==> src/rtl/bus_arb_rr.sv <==
// bus_arb_rr: N-master round-robin OCP arbiter with in-order ID FIFO for response routing.
// Optional BUS_ARB_PRIO0_EN makes master 0 a fixed-priority port.
module bus_arb_rr #(
  parameter int N_MASTERS       = 4,
  parameter int ADDR_WIDTH      = 32,
  parameter int DATA_WIDTH      = 32,
  parameter int MAX_OUTSTANDING = 4,
  localparam int BE             = DATA_WIDTH / 8,
  localparam int CW             = $clog2(MAX_OUTSTANDING + 1)
) (
  input  logic                             clk,
  input  logic                             reset_n,
  input  logic [N_MASTERS*3-1:0]           m_cmd,
  input  logic [N_MASTERS*ADDR_WIDTH-1:0]  m_addr,
  input  logic [N_MASTERS*DATA_WIDTH-1:0]  m_data,
  input  logic [N_MASTERS*BE-1:0]          m_byteen,
  output logic [N_MASTERS-1:0]             m_cmd_accept,
  output logic [N_MASTERS*2-1:0]           m_resp,
  output logic [N_MASTERS*DATA_WIDTH-1:0]  m_resp_data,
  output logic [2:0]                       s_cmd,
  output logic [ADDR_WIDTH-1:0]            s_addr,
  output logic [DATA_WIDTH-1:0]            s_data,
  output logic [BE-1:0]                    s_byteen,
  input  logic                             s_cmd_accept,
  input  logic [1:0]                       s_resp,
  input  logic [DATA_WIDTH-1:0]            s_resp_data,
  output logic [CW-1:0]                    outstanding,
  output logic                             err_orphan
);
  localparam int IW = $clog2(N_MASTERS);
  localparam int PW = (MAX_OUTSTANDING > 1) ? $clog2(MAX_OUTSTANDING) : 1;
`ifdef BUS_ARB_PRIO0_EN
  localparam bit PRIO = 1'b1;
`else
  localparam bit PRIO = 1'b0;
`endif

  logic [N_MASTERS-1:0] req;
  logic [IW-1:0]        g, rr_ptr_q, rr_ptr_d, held_q, held_d;
  logic                 hold_q, hold_d, found, full, push, pop;
  logic                 err_orphan_q, err_orphan_d;
  logic [PW-1:0]        wr_q, wr_d, rd_q, rd_d;
  logic [CW-1:0]        count_q, count_d;
  logic [IW-1:0]        fifo_q [MAX_OUTSTANDING];
  logic [IW-1:0]        fifo_d [MAX_OUTSTANDING];

  always_comb begin
    for (int i = 0; i < N_MASTERS; i++)
      req[i] = (m_cmd[i*3 +: 3] == 3'd1) || (m_cmd[i*3 +: 3] == 3'd2);
  end

  // A held grant wins outright; otherwise search cyclically from rr_ptr (skipping 0 in priority mode).
  always_comb begin
    g     = held_q;
    found = hold_q;
    if (PRIO && !hold_q && req[0]) begin
      g     = '0;
      found = 1'b1;
    end
    for (int k = 0; k < N_MASTERS; k++)
      if (!found && req[(int'(rr_ptr_q) + k) % N_MASTERS] &&
          !(PRIO && ((int'(rr_ptr_q) + k) % N_MASTERS) == 0)) begin
        g     = IW'((int'(rr_ptr_q) + k) % N_MASTERS);
        found = 1'b1;
      end
  end

  always_comb begin
    full     = count_q == CW'(MAX_OUTSTANDING);
    s_cmd    = (reset_n && !full && found && req[g]) ? m_cmd[g*3 +: 3] : 3'd0;
    s_addr   = m_addr[g*ADDR_WIDTH +: ADDR_WIDTH];
    s_data   = m_data[g*DATA_WIDTH +: DATA_WIDTH];
    s_byteen = m_byteen[g*BE +: BE];
    push     = s_cmd_accept && (s_cmd != 3'd0);
    pop      = (s_resp != 2'd0) && (count_q != '0);
    m_cmd_accept    = '0;
    m_cmd_accept[g] = push;
    m_resp          = '0;
    if (pop)
      m_resp[fifo_q[rd_q]*2 +: 2] = s_resp;
    m_resp_data = {N_MASTERS{s_resp_data}};
    outstanding = count_q;
    err_orphan  = err_orphan_q;
  end

  always_comb begin
    rr_ptr_d = rr_ptr_q;
    if (push && !(PRIO && g == '0))
      rr_ptr_d = (g == IW'(N_MASTERS - 1)) ? IW'(PRIO) : g + IW'(1);
    hold_d = (s_cmd != 3'd0) && !s_cmd_accept;
    held_d = g;
    fifo_d = fifo_q;
    if (push)
      fifo_d[wr_q] = g;
    wr_d = push ? ((wr_q == PW'(MAX_OUTSTANDING - 1)) ? PW'(0) : wr_q + PW'(1)) : wr_q;
    rd_d = pop ? ((rd_q == PW'(MAX_OUTSTANDING - 1)) ? PW'(0) : rd_q + PW'(1)) : rd_q;
    count_d = count_q + CW'(push) - CW'(pop);
    err_orphan_d = err_orphan_q || ((s_resp != 2'd0) && (count_q == '0));
  end

  always_ff @(posedge clk or negedge reset_n) begin
    if (!reset_n) begin
      rr_ptr_q     <= '0;
      held_q       <= '0;
      hold_q       <= 1'b0;
      wr_q         <= '0;
      rd_q         <= '0;
      count_q      <= '0;
      err_orphan_q <= 1'b0;
      fifo_q       <= '{default: '0};
    end else begin
      rr_ptr_q     <= rr_ptr_d;
      held_q       <= held_d;
      hold_q       <= hold_d;
      wr_q         <= wr_d;
      rd_q         <= rd_d;
      count_q      <= count_d;
      err_orphan_q <= err_orphan_d;
      fifo_q       <= fifo_d;
    end
  end
endmodule

==> config.mk <==
export PLATFORM = asap7
export DESIGN_NAME = bus_arb_rr
export DESIGN_NICKNAME = d
export VERILOG_FILES = /design/src/rtl/bus_arb_rr.sv
export SDC_FILE = /design/constraint.sdc
export NUM_CORES = 1
export LEC_CHECK = 0
export BUFFER_PORTS_ARGS = -buffer_cell BUFx4_ASAP7_75t_R
export CORE_ASPECT_RATIO = 1.2
export CORE_UTILIZATION = 26
export CORNER = BC
export CTS_BUF_LIST = BUFx4_ASAP7_75t_R BUFx8_ASAP7_75t_R
export DETAILED_ROUTE_END_ITERATION = 6
export PLACE_DENSITY = 0.59
export SLEW_MARGIN = 20
export SYNTH_ARGS = -nofsm -noshare
export SYNTH_HDL_FRONTEND = slang
export SYNTH_SLANG_ARGS = --single-unit
==> constraint.sdc <==
# times in ps, capacitances in fF
create_clock -name clk -period 910 [get_ports clk]
set_input_delay 227.5 -clock clk [delete_from_list [all_inputs] [get_ports clk]]
set_output_delay 227.5 -clock clk [all_outputs]
set_load 1 [all_outputs]
# ---- Yosys cells after proc, flatten, opt, wreduce, memory -nomap -nowiden
# Cells that the tools add are included.
dict set report totals {
  input_bits 321
  ff_bits 21
  elab_cells 120
}
dict set report classes {
  eq_ne 12
  n_mux 34
  n_bitwise 7
  add_sub_neg 9
  reduce_logical 31
  mul 1
  n_lt_le_gt_ge 9
  n_shift 6
}
# op n
set ops {}
lappend ops {{$shiftx 128x8->32} 2}
lappend ops {{$neg 3->34} 1}
lappend ops {{$shift 2x34->8 const A} 1}
lappend ops {{$shiftx 2x34->8} 1}
lappend ops {{$mux 2} 10}
lappend ops {{$shiftx 16x5->4} 1}
lappend ops {{$logic_and 1x1->1} 13}
lappend ops {{$mux 1} 13}
lappend ops {{$eq 3x1->1 const B} 4}
lappend ops {{$eq 3x2->1 const B} 4}
lappend ops {{$lt 3x4->1 const B} 3}
lappend ops {{$shiftx 12x5->3} 1}
lappend ops {{$bmux 1 s2} 5}
lappend ops {{$add 2x1->2 const B} 4}
lappend ops {{$and 8x8->8} 1}
lappend ops {{$bwmux 8} 1}
lappend ops {{$mux 8} 1}
lappend ops {{$eq 2x2->1 const B} 3}
lappend ops {{$ge 3x3->1 const B} 2}
lappend ops {{$logic_not 1->1} 6}
lappend ops {{$lt 2x3->1 const B} 2}
lappend ops {{$not 2->3} 2}
lappend ops {{$reduce_bool 3->1} 2}
lappend ops {{$reduce_or 2->1} 3}
lappend ops {{other kinds (16)} 23}

# ---- Longest topological paths before layout
# Gate-level depths: netlist (run 1).
dict set report logic_depth {
  word_depth 23
  depth_mapped 16
  depth_no_buf 13
}

# ---- Worst setup path before layout (run 1)
# No wires, ideal clock.
dict set report synth_path {
  path_kind {input -> output}
  startpoint {in m_cmd[1]}
  endpoint {out s_data[10]}
  cell_stages 13
  t_arrival_ps 500.3
  n_path_buf 3
  path_slack_ps 182.2
  required_time_ps 682.5
  path_cell_list {XOR2x2 AO32x1 BUFx2 OR3x1 AOI21x1 AOI211x1 AOI21x1 INVx3 BUFx6f BUFx4f AND2x2 AO21x1 OA21x2}
}
dict set report synth_via {
  elab_chain_cells 16
  elab_cells_between_ends 29
}
# item line_no
set synth_rtl {}
lappend synth_rtl {{start, declared} 13} ;# input logic [N_MASTERS*3-1:0] m_cmd,
lappend synth_rtl {{$eq 3x1->1 / $eq 3x2->1 (equally long branches)} 49} ;# req[i] = (m_cmd[i*3 +: 3] == 3'd1) || (m_cmd[i*3 +: 3] == 3'd2);
lappend synth_rtl {{$logic_or 1x1->1 *} 49}
lappend synth_rtl {{$bmux 1 s2} 61} ;# if (!found && req[(int'(rr_ptr_q) + k) % N_MASTERS] &&
lappend synth_rtl {{$mux 1 (implied by the code)} 61}
lappend synth_rtl {{$logic_and 1x1->1} 61}
lappend synth_rtl {{$mux 1} 61}
lappend synth_rtl {{$logic_not 1->1} 61}
lappend synth_rtl {{$logic_and 1x1->1} 61}
lappend synth_rtl {{$mux 1} 61}
lappend synth_rtl {{$logic_not 1->1} 61}
lappend synth_rtl {{$logic_and 1x1->1} 61}
lappend synth_rtl {{$mux 1} 61}
lappend synth_rtl {{$logic_not 1->1} 61}
lappend synth_rtl {{$logic_and 1x1->1} 61}
lappend synth_rtl {{$mux 2 *} 61}
lappend synth_rtl {{$shiftx 128x8->32 *} 72} ;# s_data = m_data[g*DATA_WIDTH +: DATA_WIDTH];
lappend synth_rtl {{end, declared} 22} ;# output logic [DATA_WIDTH-1:0] s_data,
# Mark *: on every way between the ends. The rest lies on a longest branch, timed or not. The select of a mux whose other input is x is not followed.

# ---- Worst setup path in the final report (run 1)
dict set report layout_path {
  startpoint {in m_cmd[6]}
  endpoint {out s_data[3]}
}
# The elaborated chain is that of the path after synthesis.

==> metrics, run 1 <==
status completed; Site Rows 70; M4 Usage GRT 0.0666; reg2reg start rr_ptr_q[0]$_DFFE_PN0P_; die area 378 sq um; crit path DAT 617 ps; worst hold path depth 1; first-pass GRT wire length 4.24 mm; buffer depth of the longest clock path 2; Final Max Slew Viols 0; Total GRT Usage 0.0887; layout cell share with drive strength beyond 1 0.688; post-route ant nets 0; final net count 1352; crit path time final 844 ps; Most Crowded Layer GR M2; Total Wirelength 2.90 mm; synthesized instance count 811; routability cong. 0.602; RSZ-0062 raised after global routing false; root buf cell BUFx4; die width 17.9 microns; Reg2Reg Depth 14; Chip Height 21.1 microns; number of vias per cell 6.57; Syn Area/Cell 0.0975 sq um; Setup violations, final 0; clock slew at the register clock pins of the worst setup and hold paths 19 ps; setup_tns 0 ps; First-pass DRT Iterations 4; number of global-route vias before repair 7560; DR WL/cell 2.48 microns; Worst Tran Pin Value 289 ps; PostCTS Resize Cnt 0; Num Clock Sinks 21; IO Count 536; clock skew 2.63 ps; GR Overflow Total 0; worst r2r dst outstanding[2]$_DFF_PN0_; pin count of the biggest net entering global routing 145; Port Buf Inserts 374; maxcap violations 0; ys flop type DFFASRHQNx1; final hold vios 0; Post-DP HPWL 2.38 mm; Initial Utilization 0.264; FILL cells 1568; number of synthesized register bits 21; M2 Track Usage GR 0.154; Hold Path Sink err_orphan$_DFF_PN0_; Hold WC Path Type flop to flop; fmax 1180 MHz; Data required, critical path 683 ps; drt initial violations 138; number of setup buffers added after CTS 0; Netlist Area Pre-Place 79.1 sq um; M2 Wirelength 858 microns; period utilization 0.928; Ant. Diodes 0; Crit Path Class primary input to output port; CTS tree built; htree depth 1; Core Region 300 sq um; number of remaining DRC errors 0; sequential cell area fraction in the yosys report 0.101; crit start category primary input; Via Count 7679; CP max FO 144; Rel. slew slack 0.0966; M3 Routed Length 1.13 mm; Post-synth ARST share 1.00; Hold Buf Count CTS 0; flop2flop setup slack 426 ps; crit end category output port; WL M4 469 microns; Hold Startpoint err_orphan$_DFF_PN0_; Synth cell types 37; M3 usage 0.149; clock latency on the worst-skew pair 40 ps; Area growth syn-to-layout 38.2%; Ys Warns 1; cts bufs inserted 3
registers in the layout (all words and copies together) (netlist names):
register     cells
fifo_q           8
outstanding      3
held_q           2
rd_q             2
rr_ptr_q         2
wr_q             2
err_orphan       1
hold_q           1
layout by cell type, fill, tap and decap left out, types with 2 or more instances in the layout:
cell,instances
AOI21x1,10
NOR3x1,3
AND2x2,220
BUFx6f,4
OA211x2,3
INVx2,2
AO31x2,4
TIEHIx1,21
AO32x1,6
AND4x1,14
NAND3x1,2
OR2x2,4
NOR2x1,10
XNOR2x2,7
DFFASRHQNx1,21
INVx1,25
OAI21x1,8
BUFx3,3
OA21x2,75
OA31x2,3
AND5x1,2
AO21x1,80
AOI221x1,2
XOR2x2,4
NAND2x1,10
AND3x1,16
AOI211x1,7
OR3x1,79
BUFx4,377
worst max-delay path by stage:
stage	from	to	slack, ps
finish	m_cmd[6]	s_data[3]	66
global route	m_cmd[6]	s_data[3]	60
CTS	m_cmd[6]	s_data[10]	105
detailed placement	m_cmd[6]	s_data[5]	105
global placement	m_cmd[6]	s_data[31]	104
floorplan	m_cmd[1]	s_data[10]	182
stage by stage:
step	area (sq um)	worst slack [ps]	hold WS, ps	std cells	utilization
final	109	65.7	37.4	1169	0.364
after global routing	109	59.7	38.9	1169	0.364
after CTS	109	105	37.4	1169	0.364
after detailed placement	109	105	37.2	1165	0.363
after global placement	109	104	37.4	1165	0.363
after floorplan	79.9	182	35.8	831	-
kinds of logic (layout without fill, tap and decap cells):
family / Yosys count / count (layout) / synth area share
adder cells (fa/ha/maj): 1 / 1 / 0.00258
flip-flops: 21 / 21 / 0.101
AO/OA/AOI/OAI: 201 / 201 / 0.271
AND/OR/NAND/NOR: 361 / 361 / 0.408
XOR/XNOR: 11 / 11 / 0.0223
other: 2 / 22 / 0.00111
buffers and inverters: 214 / 412 / 0.194
area by class of cell:
| type | instances | area, sq um | share of cell area |
|---|---|---|---|
| clock buffers | 3 | 0.306 | 0.00280 |
| clock inverters | 1 | 0.0583 | 0.000534 |
| inverters | 27 | 1.22 | 0.0112 |
| multi-input cells | 574 | 55.7 | 0.509 |
| flip-flops and latches | 21 | 7.96 | 0.0729 |
| well taps | 140 | 4.08 | 0.0374 |
| tie cells | 22 | 0.962 | 0.00881 |
| repair buffers | 381 | 39.0 | 0.357 |
synth_stat cells, types with 4 or more instances:
cell	number	area, sq um
AO21x1	80	7.00
BUFx6f	6	0.875
OR3x1	79	6.91
OA21x2	75	7.65
AOI21x1	10	1.17
XNOR2x2	7	1.12
NOR2x1	10	0.875
DFFASRHQNx1	21	7.96
OAI21x1	8	0.933
AND3x1	16	1.40
AND4x1	14	1.43
AO31x2	4	0.933
OR2x2	4	0.350
BUFx2	178	13.0
AO32x1	6	0.700
AND2x2	220	19.2
AOI211x1	7	1.22
INVx1	25	1.09
XOR2x2	4	0.642
NAND2x1	10	0.875
routing by layer:
metal	vias to the layer above	share of wire
M1	3003	-
M2	3660	0.30
M3	581	0.39
M4	384	0.16
M5	49	0.15
M6	2	0.0041
M7	-	0
worst max-delay path, cell delays in order:
cell and delay, ps:
BUFx4 16, XOR2x2 23, AO32x1 41, OR3x1 29
AOI21x1 31, AO21x1 26, AOI21x1 14, BUFx6f 38
AND2x2 44, OR3x1 21, OA21x2 14, BUFx4 20
Power of run 1 is left out: the tool's default activity adds up to more than one toggle a clock period on the data nets, which glitch-free logic cannot reach.
==> run 2, diff against run 1 <==
--- a/config.mk
+++ b/config.mk
@@ -5,13 +5,13 @@
 export SDC_FILE = /design/constraint.sdc
 export NUM_CORES = 1
 export LEC_CHECK = 0
-export BUFFER_PORTS_ARGS = -buffer_cell BUFx4_ASAP7_75t_R
 export CORE_ASPECT_RATIO = 1.2
 export CORE_UTILIZATION = 26
 export CORNER = BC
 export CTS_BUF_LIST = BUFx4_ASAP7_75t_R BUFx8_ASAP7_75t_R
 export DETAILED_ROUTE_END_ITERATION = 6
-export PLACE_DENSITY = 0.59
+export DONT_BUFFER_PORTS = 1
+export PLACE_DENSITY = 0.43
 export SLEW_MARGIN = 20
 export SYNTH_ARGS = -nofsm -noshare
 export SYNTH_HDL_FRONTEND = slang
==> constraint.sdc (replaced) <==
# times in ps, capacitances in fF
create_clock -name clk -period 825 [get_ports clk]
set_input_delay 206.25 -clock clk [delete_from_list [all_inputs] [get_ports clk]]
set_output_delay 206.25 -clock clk [all_outputs]
set_load 1 [all_outputs]
==> metrics, run 2 (synthesis results as in run 1) <==
GR Overflow Total 0; Initial Utilization 0.264; Chip Height 21.1 microns; Hold Startpoint err_orphan$_DFF_PN0_; routability cong. 0.612; Total Wirelength 2.57 mm; status completed; worst setup path startpoint m_cmd[7]; IO Count 536; worst hold path depth 1; CP max-delay cell OA21x2; Num Clock Sinks 21; number of remaining DRC errors 0; crit end category output port; worst-path cell chain XOR2x2 -> AO32x1 -> OR3x1 -> AOI21x1 -> AOI22x1 -> AOI21x1 -> INVx2 -> BUFx6f -> OA21x2; crit start category primary input; Post-DP HPWL 2.14 mm; final hold vios 0; Rel. slew slack 0.205; DR WL/cell 3.23 microns; CP max stage delay 44 ps; clock latency on the worst-skew pair 40 ps; CP top delay family compound AO/OA/AOI/OAI gates; commonest non-fill, non-tap cells in the layout AND2x2 (220), AO21x1 (80), OR3x1 (79); number of vias per cell 7.85; buffer depth of the longest clock path 2; clock skew 2.06 ps; Largest register FFs 8; period utilization 0.889; Setup violations, final 0; die width 17.9 microns; Port Buf Inserts 0; CP max FO 75; Total GRT Usage 0.0765; Hold Path Sink err_orphan$_DFF_PN0_; Final Max Slew Viols 0; Reg2Reg Depth 13; crit path DAT 527 ps; WL M4 446 microns; Data required, critical path 619 ps; M3 Routed Length 1.02 mm; FILL cells 1416; fmax 1360 MHz; flop2flop setup slack 355 ps; CTS tree built; crit path buf inv count 2; pin count of the biggest net entering global routing 117; Most flops, register fifo_q; worst r2r dst outstanding[2]$_DFF_PN0_; reg2reg start rr_ptr_q[0]$_DFFE_PN0P_; Hold WC Path Type flop to flop; RSZ-0062 raised after global routing false; Area growth syn-to-layout -9.77%; maxcap violations 0; die area 378 sq um; crit path time final 734 ps; CP most frequent cell AOI21x1; Ant. Diodes 0; cts bufs inserted 3; clock slew at the register clock pins of the worst setup and hold paths 19 ps; final net count 981; number of setup buffers added after CTS 0; Site Rows 70; M2 Wirelength 781 microns; layout cell share with drive strength beyond 1 0.512; most common cell after layout, fill and taps aside AND2x2; drt initial violations 149; Core Region 300 sq um; Crit Path Class primary input to output port; root buf cell BUFx4; Via Count 6268; htree depth 1; PostCTS Resize Cnt 0; Worst Tran Pin Value 255 ps; Crit. path cell count 9; post-route ant nets 0; number of global-route vias before repair 6091; First-pass DRT Iterations 4; Hold Buf Count CTS 0; first-pass GRT wire length 3.63 mm; setup_tns 0 ps
## run 2: changes by cell type in the layout (fill, tap and decap cells not counted), sizes merged
cell,change
BUF,-370
INV,-1
## run 2: final cells by class
type	instances	area, sq um	share of cell area
Tie cell	22	0.962	0.0135
Multi-Input combinational cell	574	55.7	0.780
Tap cell	140	4.08	0.0572
Sequential cell	21	7.96	0.112
Timing Repair Buffer	10	1.05	0.0147
Inverter	27	1.22	0.0172
Clock buffer	4	0.408	0.00572
## run 2: worst max path at each step
stage,endpoint,slack (ps)
after CTS,s_cmd[0],101
after global placement,s_cmd[0],102
after floorplan,s_data[10],140
final,s_data[21],91
after global routing,s_data[31],86
after detailed placement,s_cmd[0],101
## run 2: routing by layer
| metal | share of wire | global-route usage |
|---|---|---|
| M7 | 0 | 0 |
| M6 | 0.0035 | 0.00334 |
| M5 | 0.12 | 0.0518 |
| M4 | 0.17 | 0.0621 |
| M3 | 0.40 | 0.132 |
| M2 | 0.30 | 0.134 |
## run 2: worst register-to-register path: stages, from the launching register on
cell         delay [ps]
DFFASRHQNx1          88
NOR2x1               30
AO32x1               46
OR3x1                30
AOI21x1              32
AOI22x1              19
AOI21x1              21
BUFx3                41
NOR3x1               37
OR3x1                35
NAND2x1              18
FAx1                 19
XNOR2x2              24
XNOR2x2              20
## run 2: metrics by stage
stage | hold WS (ps) | cell area (sq um) | util | setup slack [ps] | std cells
2_1_floorplan | 35.8 | 79.9 | - | 140 | 831
3_3_place_gp | 36.9 | 70.9 | 0.236 | 102 | 794
3_5_place_dp | 37.0 | 70.9 | 0.236 | 101 | 794
4_1_cts | 37.2 | 71.3 | 0.238 | 101 | 798
5_1_grt | 38.7 | 71.3 | 0.238 | 85.8 | 798
6_report | 36.9 | 71.3 | 0.238 | 91.5 | 798
Power of run 2 is left out for the same reason.
